File: src/rtl/core_boot_sequencer.sv
// Boot sequencer: streams a program into IRAM, pulses core reset, runs the core for a
// programmed number of cycles, then streams DRAM words out for inspection.
//   state    | meaning
//   IDLE     | waiting for start, core held in reset
//   LOAD     | accepting program words into IRAM
//   CORE_RST | core reset pulse, RESET_CYCLES long
//   RUN      | core clock enabled for run_cycles (or until halt)
//   DUMP     | streaming DRAM words 0..DUMP_WORDS-1
//   DONE     | core frozen, waiting for a new start
module core_boot_sequencer #(
  parameter int IRAM_DEPTH   = 16,
  parameter int IRAM_AW      = 4,
  parameter int DRAM_AW      = 8,
  parameter int DUMP_WORDS   = 8,
  parameter int RESET_CYCLES = 2,
  parameter int CNT_W        = 16
) (
  input  logic               clk,
  input  logic               rst,
  input  logic               start,
  input  logic [CNT_W-1:0]   run_cycles,
  input  logic               halt,
  input  logic               load_valid,
  input  logic [31:0]        load_data,
  input  logic               load_last,
  output logic               load_ready,
  output logic               iram_write,
  output logic [IRAM_AW-1:0] iram_select,
  output logic [31:0]        iram_data,
  output logic               core_rst,
  output logic               core_clk_en,
  output logic [DRAM_AW-1:0] dram_select,
  input  logic [31:0]        dram_read_data,
  output logic               dump_valid,
  output logic [31:0]        dump_data,
  input  logic               dump_ready,
  output logic               busy,
  output logic               done,
  output logic               overflow
);

  localparam int RC_W = (RESET_CYCLES > 1) ? $clog2(RESET_CYCLES) : 1;
  localparam logic [IRAM_AW-1:0] LAST_IDX  = IRAM_AW'(IRAM_DEPTH - 1);
  localparam logic [DRAM_AW-1:0] LAST_DUMP = DRAM_AW'(DUMP_WORDS - 1);
  localparam logic [RC_W-1:0]    RC_INIT   = RC_W'(RESET_CYCLES - 1);

  typedef enum logic [2:0] {
    S_IDLE, S_LOAD, S_CORE_RST, S_RUN, S_DUMP, S_DONE
  } state_t;

  state_t state, state_next;

  logic [IRAM_AW-1:0] load_idx;
  logic [CNT_W-1:0]   run_cnt;
  logic [RC_W-1:0]    rst_cnt;
  logic               load_fire;
  logic               load_end;
  logic               dump_fire;

  assign load_fire = (state == S_LOAD) && load_valid;
  assign load_end  = load_fire && (load_last || (load_idx == LAST_IDX));
  assign dump_fire = dump_valid && dump_ready;

  assign load_ready  = (state == S_LOAD);
  assign core_rst    = (state == S_IDLE) || (state == S_LOAD) || (state == S_CORE_RST);
  assign core_clk_en = (state == S_RUN);
  assign busy        = (state != S_IDLE) && (state != S_DONE);
  assign done        = (state == S_DONE);
  assign dump_data   = dram_read_data;

  always_ff @(posedge clk) begin
    if (rst) state <= S_IDLE;
    else     state <= state_next;
  end

  always_comb begin
    state_next = state;
    case (state)
      S_IDLE, S_DONE: if (start) state_next = S_LOAD;
      S_LOAD:         if (load_end) state_next = S_CORE_RST;
      S_CORE_RST: begin
        if (rst_cnt == '0) state_next = (run_cnt == '0) ? S_DUMP : S_RUN;
      end
      // the cycle in which halt is sampled is still an enabled core cycle
      S_RUN:  if (halt || (run_cnt == CNT_W'(1))) state_next = S_DUMP;
      S_DUMP: if (dump_fire && (dram_select == LAST_DUMP)) state_next = S_DONE;
      default: state_next = S_IDLE;
    endcase
  end

  always_ff @(posedge clk) begin
    if (rst) begin
      iram_write  <= 1'b0;
      iram_select <= '0;
      iram_data   <= '0;
      dram_select <= '0;
      dump_valid  <= 1'b0;
      overflow    <= 1'b0;
      load_idx    <= '0;
      run_cnt     <= '0;
      rst_cnt     <= '0;
    end else begin
      iram_write <= 1'b0;
      if (state != S_DUMP) begin
        dram_select <= '0;
        dump_valid  <= 1'b0;
      end
      case (state)
        S_IDLE, S_DONE: begin
          if (start) begin
            run_cnt  <= run_cycles;
            load_idx <= '0;
            overflow <= 1'b0;
          end
        end
        S_LOAD: begin
          if (load_fire) begin
            iram_write  <= 1'b1;
            iram_select <= load_idx;
            iram_data   <= load_data;
            load_idx    <= load_idx + IRAM_AW'(1);
            if ((load_idx == LAST_IDX) && !load_last) overflow <= 1'b1;
          end
          if (load_end) rst_cnt <= RC_INIT;
        end
        S_CORE_RST: if (rst_cnt != '0) rst_cnt <= rst_cnt - RC_W'(1);
        S_RUN:      run_cnt <= run_cnt - CNT_W'(1);
        S_DUMP: begin
          // one settle cycle with dump_valid low after entry and after every transfer
          if (dump_fire) begin
            dump_valid <= 1'b0;
            if (dram_select != LAST_DUMP) dram_select <= dram_select + DRAM_AW'(1);
          end else begin
            dump_valid <= 1'b1;
          end
        end
        default: ;
      endcase
    end
  end

endmodule
File: config.mk
export PLATFORM = ihp-sg13g2
export DESIGN_NAME = core_boot_sequencer
export DESIGN_NICKNAME = d
export VERILOG_FILES = /design/src/rtl/core_boot_sequencer.sv
export SDC_FILE = /design/constraint.sdc
export NUM_CORES = 1
export LEC_CHECK = 0
export BUFFER_PORTS_ARGS = -buffer_cell sg13g2_buf_2
export CORE_ASPECT_RATIO = 1.2
export CORE_MARGIN = 35
export CORE_UTILIZATION = 33
export CTS_CLUSTER_DIAMETER = 120
export DETAILED_ROUTE_END_ITERATION = 7
export GPL_TIMING_DRIVEN = 1
export SETUP_SLACK_MARGIN = 0.5
export SYNTH_ARGS = -nofsm -noshare
export SYNTH_HDL_FRONTEND = slang
export SYNTH_SLANG_ARGS = --single-unit
File: constraint.sdc
create_clock -name clk -period 1.5 [get_ports clk]
set_input_delay 0.3 -clock clk [delete_from_list [all_inputs] [get_ports clk]]
set_output_delay 0.3 -clock clk [all_outputs]
set_load 0.02 [all_outputs]
After elaboration in Yosys (flattened, before gate mapping)

Cells that the tools add are included.

Word-level logic and storage cells: 86
Register bits after elaboration: 71
Input bits: 87

Reduce and logical (&&, ||, !) cells: 26
Mux-type cells: 27
Equality and inequality tests: 18
Add/sub/neg operators: 4
Bitwise gates (word level): 1

Operators by type and width:

| operator                | count |
|---|---|
| $mux W8                 | 4 |
| $pmux W16 S2            | 1 |
| $mux W3                 | 6 |
| $eq A16 B1 Y1 const B   | 1 |
| $logic_not A16 Y1       | 1 |
| $mux W16                | 1 |
| $sub A16 B1 Y16 const B | 1 |
| $pmux W3 S5             | 1 |
| $mux W1                 | 9 |
| $add A8 B1 Y8 const B   | 1 |
| $eq A8 B3 Y1 const B    | 1 |
| $mux W4                 | 2 |
| $ne A2 B1 Y1 const B    | 4 |
| $ne A8 B3 Y1 const B    | 1 |
| $pmux W4 S2             | 1 |
| $reduce_bool A2 Y1      | 4 |
| $eq A3 B2 Y1 const B    | 2 |
| $eq A3 B3 Y1 const B    | 2 |
| $logic_and A1 B1 Y1     | 6 |
| $ne A2 B2 Y1 const B    | 3 |
| $ne A3 B3 Y1 const B    | 2 |
| $reduce_and A2 Y1       | 3 |
| $reduce_and A5 Y1       | 1 |
| $add A4 B1 Y4 const B   | 1 |
| 12 further kinds        | 17 |

Depth between registers and ports, before layout

Gate-level depths: netlist of the first run.

Depth after elaboration: 5
Gate-level depth with buffers: 7
Gate-level depth less buffers: 5

Worst setup path after synthesis of the first run

No wires, ideal clock.

Kind: register -> register
Start: reg run_cnt[0]
End: reg run_cnt[13]
Path slack: 258 ps
Arrival: 1116 ps
Period minus slack after synthesis: 1242 ps
Path buffers: 1
Stages on the path, launching flop included: 7
Cell sequence: dfrbpq_1 -> buf_8 -> or4_1 -> nor4_2 -> and2_1 -> mux2_1 -> a21oi_1

Word-level cells in the longest chain between the ends: 2

RTL lines:

| what                   | line | RTL |
|---|---|---|
| from (decl)            | 54   | `logic [CNT_W-1:0] run_cnt;` |
| from (signal assigned) | 111  | `run_cnt <= run_cycles;` |
| from (signal assigned) | 127  | `S_RUN: run_cnt <= run_cnt - CNT_W'(1);` |
| $sub A16 B1 Y16        | 127  |  |
| $pmux W16 S2           | 108  | `case (state)` |

No other way between the ends.
A chain may end at the register's enable or synchronous reset.

Final worst setup path of the first run

Start: reg state[0]
End: out done

Word-level cells in the longest chain between the ends: 1

RTL lines:

| what                   | line | RTL |
|---|---|---|
| from (decl)            | 51   | `state_t state, state_next;` |
| from (signal assigned) | 73   | `else state <= state_next;` |
| $eq A3 B3 Y1           | 68   | `assign done = (state == S_DONE);` |
| to (decl)              | 38   | `output logic done,` |

No other way between the ends.

==> results of run 1 <==
## per-stage QoR
step	worst slack [ns]	utilization (%)
3_5_place_dp	0.233	41.5
6_report	0.250	54.5
2_1_floorplan	0.356	-
5_1_grt	0.176	54.5
3_3_place_gp	0.268	41.5
4_1_cts	0.281	49.7
## power groups by stage
stage | Combinational [mW] | Sequential, mW | Clock [mW]
2_1_floorplan | 0.950 | 3.17 | 0
3_3_place_gp | 1.40 | 3.14 | 0
3_5_place_dp | 1.42 | 3.15 | 0
4_1_cts | 1.98 | 3.13 | 2.32
5_1_grt | 2.79 | 3.18 | 2.40
6_report | 2.60 | 3.15 | 2.28
## path summary, 6_finish.rpt
kind | start | to | slack [ns]
hold reg to reg | dump_valid$_SDFF_PP0_ | dump_valid$_SDFF_PP0_ | 0.28
hold / removal | dump_ready | dump_valid$_SDFF_PP0_ | 0.16
setup reg to reg | state[0]$_SDFFE_PP0P_ | iram_select[0]$_SDFFE_PP0P_ | 0.25
setup / recovery | state[0]$_SDFFE_PP0P_ | done | 0.25
## final cells by class
cell class	count	area, µm²
inverters	15	90.7
fillers	1118	8950
clock buffers	17	749
clock inverters	9	49.0
repair buffers	214	2550
multi-input cells	305	3270
flip-flops and latches	71	3490
tie cells	71	515
## what timing repair did
action,4_1_cts,5_1_grt
resized for setup,86,117
endpoints found under the setup margin,76,72
hold buffers,0,0
cloned,0,0
pin swaps,34,50
hold endpoints to repair,0,0
setup buffers,44,22
## Yosys cell counts, drive strengths merged, types with 4 or more instances
library cell / instances / area share [%]
and3: 6 / 1.1
nor4: 11 / 1.9
nor3: 17 / 2.3
nand2: 97 / 10
dfrbpq: 71 / 52
and2: 8 / 1.1
nand4: 5 / 0.81
nor2: 26 / 2.8
nor2b: 9 / 1.2
o21ai: 21 / 2.8
inv: 15 / 1.2
buf: 55 / 6.3
a22oi: 5 / 0.81
nand3: 12 / 1.6
xor2: 4 / 0.86
a21oi: 65 / 8.8
## per-layer routing
layer   part of all wire [%]  vias to the layer above
Metal2                    61                     1670
Metal3                    36                       92
Metal5                     0                        -
Metal1                     -                     1979
Metal4                   3.0                        0
## kinds of logic after synthesis
family | Yosys count | share of synthesized area, %
DFF | 71 | 51.8
muxes | 3 | 0.811
xor gates and xnor gates | 6 | 1.30
other | 1 | 0.108
buffers and inverters | 70 | 7.54
AOI/OAI and AO/OA | 95 | 13.2
and+or+nand+nor | 201 | 25.2
## flip-flops by register name, indices dropped and copies added, names as in the netlist
| name | count |
|---|---|
| iram_data | 32 |
| run_cnt | 16 |
| dram_select | 8 |
| iram_select | 4 |
| load_idx | 4 |
| state | 3 |
| dump_valid | 1 |
| iram_write | 1 |
| overflow | 1 |
| rst_cnt | 1 |
==> impl_results.md, run 1 <==
* Critical path's most frequent cell: buf_8
* Yosys reg bits at 71
* Most common cell after layout, fill and taps aside: buf_2
* CTS Sinks at 71
* Critical Path Max Stage Delay at 0.21 ns
* Final cell count without fillers at 702
* Antenna Nets Post-Route at 0
* Tap cells at 0
* Sw Pwr at 2.07 mW
* Register area share after synthesis at 51.8%
* H-tree Lvls at 4
* Period utilization at 83.3%
* Worst vdd ir at 8.03 mV
* WP data required at 1.20 ns
* HP Class: input pin to register
* Synth Area per Inst at 15.0 µm²
* Fin. max-slew vios at 0
* Hpwl dp at 13500 µm
* Power Density at 749 nW/µm²
* Num CTS Buffers at 17
* Initial Util at 34.1%
* Initial antenna violation count at 0
* Min Clock Period, post-route at 1.25 ns
* DIE WIDTH at 200 µm
* CTS tree: done
* Clock Pin Slew Worst Setup and Hold Paths at 0.03 ns
* Root buffer cell: buf_8
* Sequential share of power at 39.3%
* Fin Hold WS at 0.163 ns
* DRT iter0 DRCs at 205
* GR Layer Usage Metal4 at 0.259%
* First-pass GRT wire length at 25900 µm
* Die height at 226 µm
* RePlAce Congestion at 0.523
* Layout cell share with drive strength beyond 1 at 41.6%
* Logic pwr share at 32.4%
* Die Footprint at 45300 µm²
* Slowest CP cell: dfrbpq_2
* Clock Latency Late Sink at 0.29 ns
* # IOs at 171
* Core box area at 19700 µm²
* Status: finished, violations left
* Layout area overhead at 59.6%
* Max-Cap Viols at 0
* Static leakage at 639 nW
* Drt drc at 0
* DRT Wirelength at 18300 µm
* Cell chain of the critical path: buf_1 -> nand2b_2 -> buf_8 -> nor2_2 -> buf_8
* Reg2Reg Depth at 11
* Pre-antenna DRT Iters at 4
* Antenna cells at 0
* Clock group share of total power at 28.3%
* Hold Violations, Final at 0
* Post-synth cell types at 29
* CP top delay family: buffers and inverters
* Worst-path maximum fanout at 5
* Metal3 usage at 6.84%
* Most frequent cells in the layout: buf_2, tiehi, dfrbpq_1
* Min-Delay Path Depth at 2
* Max-fanout violation count at 1
* Gr usage total at 5.17%
* CP Buf/Inv Count at 3
* Cell area after layout at 10700 µm²
* Switch share at 25.7%
* Input/output buffers at 106
* Setup TNS at 0 ns
* Dpl cell area at 8160 µm²
* Power Total at 8.03 mW
* Worst Setup End Kind: output pin
* Largest net degree at the start of global routing at 17
* Nets at 782
* Cell depth of the worst setup path at 5
* Arrival @ worst endpoint at 0.95 ns
* Prevailing post-synth register cell: dfrbpq_1
* Max clock buf depth at 2
* Wire length on Metal2 at 11100 µm
* Vias post-DR at 3741
* WS Path Type: register to output pin
* F_max at 800 MHz
* Layer with the highest usage: Metal2
* DR WL Metal4 at 542 µm
* Row cnt at 40
* Number of synthesis warnings at 1
* Drt via density at 5.33
* Clock skew at 0.00362 ns
* Placed cell count at 610
* Failing checks: max-fanout violations
* # setup viols final at 0
* Slew HR at 89.0%
* Wire length per cell at 26.1 µm
* Worst setup SP type: register
* Metal2 usage at 14.4%
* Post-Syn Instances at 447
* Gr ovfl total at 0
* Post-Syn Area at 6720 µm²
* Vias in the first global route at 3626
* Wire length on Metal3 at 6680 µm
* Cell internal pwr at 5.96 mW
* Unrepaired setup endpoints after global routing: yes
* Worst slew pin tran at 0.277 ns
(Power assumes the default switching activity.)
==> run 2: changes to the inputs <==
Settings changed: ABC_AREA from default to 1.
Clock period 1.5 ns to 1 ns, I/O delays scaled along.
==> impl_results.md, run 2 <==
* Worst slew pin tran at 0.225 ns
* Die height at 228 µm
* Wire length per cell at 26.6 µm
* Arrival @ worst endpoint at 1.34 ns
* Tap cells at 0
* CP Buf/Inv Count at 5
* Largest net degree at the start of global routing at 17
* Synth top area share at 50.5%
* Static leakage at 647 nW
* Sequential share of power at 35.3%
* WP data required at 1.16 ns
* Initial Util at 33.8%
* Top reg by flops: iram_data
* Vias post-DR at 4253
* Cell taking the most area after synthesis: dfrbpq_1
* Worst Setup End Kind: register
* Row cnt at 41
* Max clock buf depth at 2
* Final WS setup at -0.179 ns
* Slowest CP cell: dfrbpq_2
* Failing checks: max-fanout violations, negative setup slack
* Clock group share of total power at 24.9%
* Drt via density at 5.19
* # IOs at 171
* DIE WIDTH at 202 µm
* Cell internal pwr at 10.4 mW
* Max FFs per register at 32
* HP Class: input pin to register
* Most frequent cells in the layout: buf_1, buf_2, buf_8, tiehi, inv_1
* # setup viols final at 67
* Antenna cells at 0
* Post-Syn Instances at 473
* Top cells by count, synth: dfrbpq_1, a21oi_1, inv_1, o21ai_1, buf_1
* Top Registers: iram_data (32), run_cnt (16), dram_select (8)
* Sw Pwr at 4.05 mW
* Fin. max-slew vios at 0
* Hold Violations, Final at 0
* Root buffer cell: buf_8
* DRT Wirelength at 21800 µm
* H-tree Lvls at 4
* Status: finished, violations left
* Critical Path Max Stage Delay at 0.20 ns
* Power Density at 1170 nW/µm²
* Prevailing post-synth register cell: dfrbpq_1
* Top-count cell post-synth: dfrbpq_1
* Slew HR at 91.0%
* Power Total at 14.4 mW
* Max-fanout violation count at 1
* DRT iter0 DRCs at 168
* RePlAce Congestion at 0.569
* Yosys reg bits at 71
* Post-Syn Area at 6890 µm²
* Input/output buffers at 106
* Max-Cap Viols at 0
* CTS Hold Bufs at 0
* Critical path's most frequent cell: buf_8
* Fin Hold WS at 0.0999 ns
* Cell chain of the critical path: buf_1 -> nor3_2 -> buf_2 -> nand2_2 -> buf_8 -> buf_16 -> buf_8 -> o21ai_1 -> a21oi_1
* Gr ovfl total at 0
* Core box area at 20400 µm²
* Multi-input logic area at 2810 µm²
* Antenna Nets Post-Route at 0
* Switch share at 28.1%
* WS Path Type: register to register
* CTS tree: done
* Clock Latency Late Sink at 0.30 ns
* Drt drc at 0
* Number of synthesis warnings at 1
* Num CTS Buffers at 17
* # fillers at 1001
* Clock Pin Slew Worst Setup and Hold Paths at 0.03 ns
* Worst setup SP type: register
* F_max at 848 MHz
* Register Area at 3570 µm²
* Logic pwr share at 39.8%
* Initial antenna violation count at 0
* Worst-path maximum fanout at 7
* Layout area overhead at 78.5%
* Gr usage total at 5.71%
* Vias in the first global route at 4147
* Die Footprint at 46100 µm²
* Unrepaired setup endpoints after global routing: yes
* Layout cell share with drive strength beyond 1 at 42.4%
* Top cells by area, synth: dfrbpq_1, a21oi_1, o21ai_1
* Post-synth cell types at 29
* Min Clock Period, post-route at 1.18 ns
* Worst vdd ir at 14.6 mV
* Register area share after synthesis at 50.5%
* Most common cell after layout, fill and taps aside: buf_1
* Clock skew at 0.00590 ns
* Period utilization at 118%
* CP top delay family: buffers and inverters
* Nets at 893
* Synth Area per Inst at 14.6 µm²
* Dpl ws at -0.137 ns
* Pre-antenna DRT Iters at 4
* First-pass GRT wire length at 29600 µm
* CTS Sinks at 71
* Hpwl dp at 13800 µm
[run 2: metal layers]
metal,vias up,share of wire (%),track usage (%),routed length (µm)
Metal4,0,4.0,0.0667,870
Metal2,1944,58,15.1,12600
Metal5,-,0,0,0
Metal1,2164,-,-,-
Metal3,145,38,8.43,8310
[run 2: layout make-up]
type / instances / area share (%)
Timing Repair Buffer: 295 / 33.2
Sequential cell: 71 / 29.1
Multi-Input combinational cell: 278 / 22.9
Clock buffer: 23 / 6.45
Tie cell: 71 / 4.19
Inverter: 72 / 3.82
Clock inverter: 9 / 0.398
[run 2: path summary, 6_finish.rpt]
check                        start                    endpoint  slack, ns  cells after the start
max          state[2]$_SDFFE_PP0P_  iram_data[13]$_SDFFE_PP0P_      -0.18                      9
min                  run_cycles[0]     run_cnt[0]$_SDFFE_PP0P_        0.1                      3
max reg2reg  state[2]$_SDFFE_PP0P_  iram_data[13]$_SDFFE_PP0P_      -0.18                      9
min reg2reg   rst_cnt$_SDFFE_PP0P_        rst_cnt$_SDFFE_PP0P_       0.30                      2
[run 2: cell families (layout without fill, tap and decap cells)]
kind of cell              count (synthesis)  in the layout  synth area share (%)
buffers and inverters                   123            399                  12.5
AOI/OAI and AO/OA                       130            130                  17.5
xor gates and xnor gates                  2              2                 0.421
and+or+nand+nor                         146            146                  19.0
DFF                                      71             71                  50.5
other                                     1             71                 0.105
[run 2: tightest hold or removal path, cell delays in order]
cell and delay (ns):
buf_2 0.06, nand2_1 0.04, a21oi_2 0.05
[run 2: repair_timing]
| action | 4_1_cts | 5_1_grt |
|---|---|---|
| pin swaps | 20 | 43 |
| endpoints found under the setup margin | 123 | 123 |
| resized for setup | 181 | 62 |
| setup buffers | 43 | 39 |
[run 2: per-stage QoR]
stage	instance area (µm²)	util [%]	TNS [ns]	std cells
after floorplan	7530	-	-0.0158	543
after global placement	8890	43.6	-2.52	705
after detailed placement	8890	43.6	-3.21	705
after CTS	11500	56.6	-2.75	780
after global routing	12300	60.3	-9.65	819
final	12300	60.3	-5.62	819
[run 2: power groups by stage]
stage                     registers, mW  logic [mW]  clock network (mW)
after floorplan                    5.14        2.13                   0
after global placement             4.95        3.57                   0
after detailed placement           4.97        3.63                   0
after CTS                          5.06        4.96                3.60
after global routing               5.13        6.15                3.74
final                              5.08        5.74                3.58
==> run 3: changes to the inputs <==
Settings changed: BUFFER_PORTS_ARGS -buffer_cell sg13g2_buf_2 to default, CELL_PAD_IN_SITES_DETAIL_PLACEMENT from default to 1, CELL_PAD_IN_SITES_GLOBAL_PLACEMENT from default to 2, DONT_BUFFER_PORTS from default to 1, PLACE_DENSITY_LB_ADDON from default to 0.1.
==> impl_results.md, run 3 (synthesized netlist as in run 2, its figures left out) <==
* Status: finished, violations left
* Failing checks: negative hold slack, max-fanout violations, negative setup slack
* F_max at 860 MHz
* Vias in the first global route at 3716
* Worst Setup End Kind: register
* Layout area overhead at 50.7%
* Critical Path Max Stage Delay at 0.21 ns
* Root buffer cell: buf_8
* Layout cell share with drive strength beyond 1 at 35.2%
* Top Registers: iram_data (32), run_cnt (16), dram_select (8)
* Clock Pin Slew Worst Setup and Hold Paths at 0.03 ns
* DIE WIDTH at 202 µm
* Max FFs per register at 32
* Final WS setup at -0.163 ns
* WP data required at 1.18 ns
* Worst R2R Setup Slack at -0.16 ns
* WS Path Type: register to register
* Row cnt at 41
* Max clock buf depth at 2
* Nets at 776
* Core box area at 20400 µm²
* Fin Hold WS at -0.0382 ns
* Worst slew pin tran at 0.172 ns
* Logic pwr share at 34.3%
* # IOs at 171
* Fin. max-slew vios at 0
* DRT Wirelength at 19700 µm
* Clock Latency Late Sink at 0.30 ns
* Hold Path Sink: run_cnt[0]$_SDFFE_PP0P_
* Power Density at 1290 nW/µm²
* Clock skew at 0.00868 ns
* DRT iter0 DRCs at 118
* Multi-input logic area at 2770 µm²
* Slowest CP cell: dfrbpq_2
* Top reg by flops: iram_data
* Die height at 228 µm
* Critical path's most frequent cell: buf_8
* Reg2Reg Depth at 10
* # setup viols final at 66
* Worst setup SP type: register
* Slew HR at 93.1%
* CP top delay family: buffers and inverters
* Hpwl dp at 15100 µm
* Vias post-DR at 3542
* Sequential share of power at 39.3%
* Worst Hold Launch: rst
* Clock group share of total power at 26.4%
* CTS tree: done
* Num CTS Buffers at 17
* Register Area at 3570 µm²
* Initial antenna violation count at 0
* Cell chain of the critical path: buf_2 -> nor3_2 -> buf_2 -> nand2_2 -> buf_8 -> buf_4 -> buf_8 -> buf_8 -> o21ai_1 -> a21oi_1
* First-pass GRT wire length at 28500 µm
* Initial Util at 33.8%
* Period utilization at 116%
* Switch share at 28.5%
* Most frequent cells in the layout: buf_1, tiehi, inv_1
* Reg2reg end: iram_data[11]$_SDFFE_PP0P_
* Origin of the critical flop-to-flop path: state[1]$_SDFFE_PP0P_
* Max-fanout violation count at 1
* Most common cell after layout, fill and taps aside: buf_1
* CP Buf/Inv Count at 6
* Drt via density at 5.05
* Arrival @ worst endpoint at 1.34 ns
* Unrepaired setup endpoints after global routing: yes
* Cell internal pwr at 9.61 mW
* Worst vdd ir at 13.5 mV
* Static leakage at 639 nW
* Tap cells at 0
* Pre-antenna DRT Iters at 4
* Min-Delay Path Depth at 1
* Dpl ws at -0.218 ns
* CTS Sinks at 71
* Wire length per cell at 28.1 µm
* Antenna cells at 0
* # fillers at 1407
* Gr usage total at 5.63%
* HP Class: input pin to register
* Gr ovfl total at 0
* Largest net degree at the start of global routing at 19
* RePlAce Congestion at 0.564
* Min Clock Period, post-route at 1.16 ns
* Worst-path maximum fanout at 8
* Die Footprint at 46100 µm²
* Hold Violations, Final at 16
* H-tree Lvls at 4
* Drt drc at 0
* Sw Pwr at 3.83 mW
* Input/output buffers at 0
* Max-Cap Viols at 0
* Antenna Nets Post-Route at 0
run 3: cell count changes in the layout (fill, tap and decap cells not counted), moves of 2 or more:
cell	before	now
inv_4	5	7
a21oi_2	24	15
buf_8	71	36
buf_2	73	24
buf_16	33	23
buf_1	138	114
a21oi_1	44	53
run 3: worst max-delay path by stage:
| stage | from | endpoint | slack [ns] | cells past startpoint |
|---|---|---|---|---|
| 6_report | state[1]$_SDFFE_PP0P_ | iram_data[11]$_SDFFE_PP0P_ | -0.16 | 10 |
| 5_1_grt | state[2]$_SDFFE_PP0P_ | load_idx[3]$_SDFFE_PP0P_ | -0.23 | 11 |
| 4_1_cts | state[2]$_SDFFE_PP0P_ | core_clk_en | -0.12 | 6 |
| 3_5_place_dp | state[1]$_SDFFE_PP0P_ | run_cnt[2]$_SDFFE_PP0P_ | -0.22 | 9 |
| 3_3_place_gp | state[1]$_SDFFE_PP0P_ | run_cnt[2]$_SDFFE_PP0P_ | -0.18 | 9 |
| 2_1_floorplan | state[0]$_SDFFE_PP0P_ | load_idx[3]$_SDFFE_PP0P_ | -0.01 | 10 |
run 3: power groups by stage:
| stage | Sequential (mW) | Clock [mW] | Combinational (mW) |
|---|---|---|---|
| after floorplan | 5.14 | 0 | 2.13 |
| after global placement | 5.23 | 0 | 3.19 |
| after detailed placement | 5.25 | 0 | 3.25 |
| after CTS | 5.29 | 3.62 | 4.06 |
| after global routing | 5.34 | 3.75 | 5.06 |
| final | 5.28 | 3.55 | 4.61 |
run 3: what timing repair did:
item / 4_1_cts / 5_1_grt
pin swaps: 43 / 38
resized for setup: 146 / 49
setup buffers: 41 / 23
endpoints found under the hold margin: 16 / 16
endpoints found under the setup margin: 123 / 123
run 3: final cells by class:
class / instances / share of cell area, %
clock inverter: 9 / 0.472
timing repair buffer: 178 / 21.2
tie: 71 / 4.96
multi-input combinational: 278 / 26.7
inverter: 72 / 4.61
sequential: 71 / 34.4
clock buffer: 23 / 7.64
run 3: stage by stage:
| step | total power, mW | cell area, µm² | utilization [%] | TNS, ns | cells |
|---|---|---|---|---|---|
| detailed placement | 8.50 | 8010 | 39.3 | -5.29 | 606 |
| global placement | 8.42 | 8010 | 39.3 | -3.90 | 606 |
| CTS | 13.0 | 9820 | 48.2 | -3.67 | 679 |
| global route | 14.2 | 10400 | 50.9 | -11.20 | 702 |
| finish | 13.4 | 10400 | 50.9 | -6.52 | 702 |
| floorplan | 7.28 | 7530 | - | -0.0158 | 543 |
run 3: metal layers:
metal	track usage, %	part of all wire [%]	routed length, µm
Metal4	0.219	1.3	257
Metal2	14.7	57	11200
Metal3	8.40	42	8260
Metal5	0	0	0
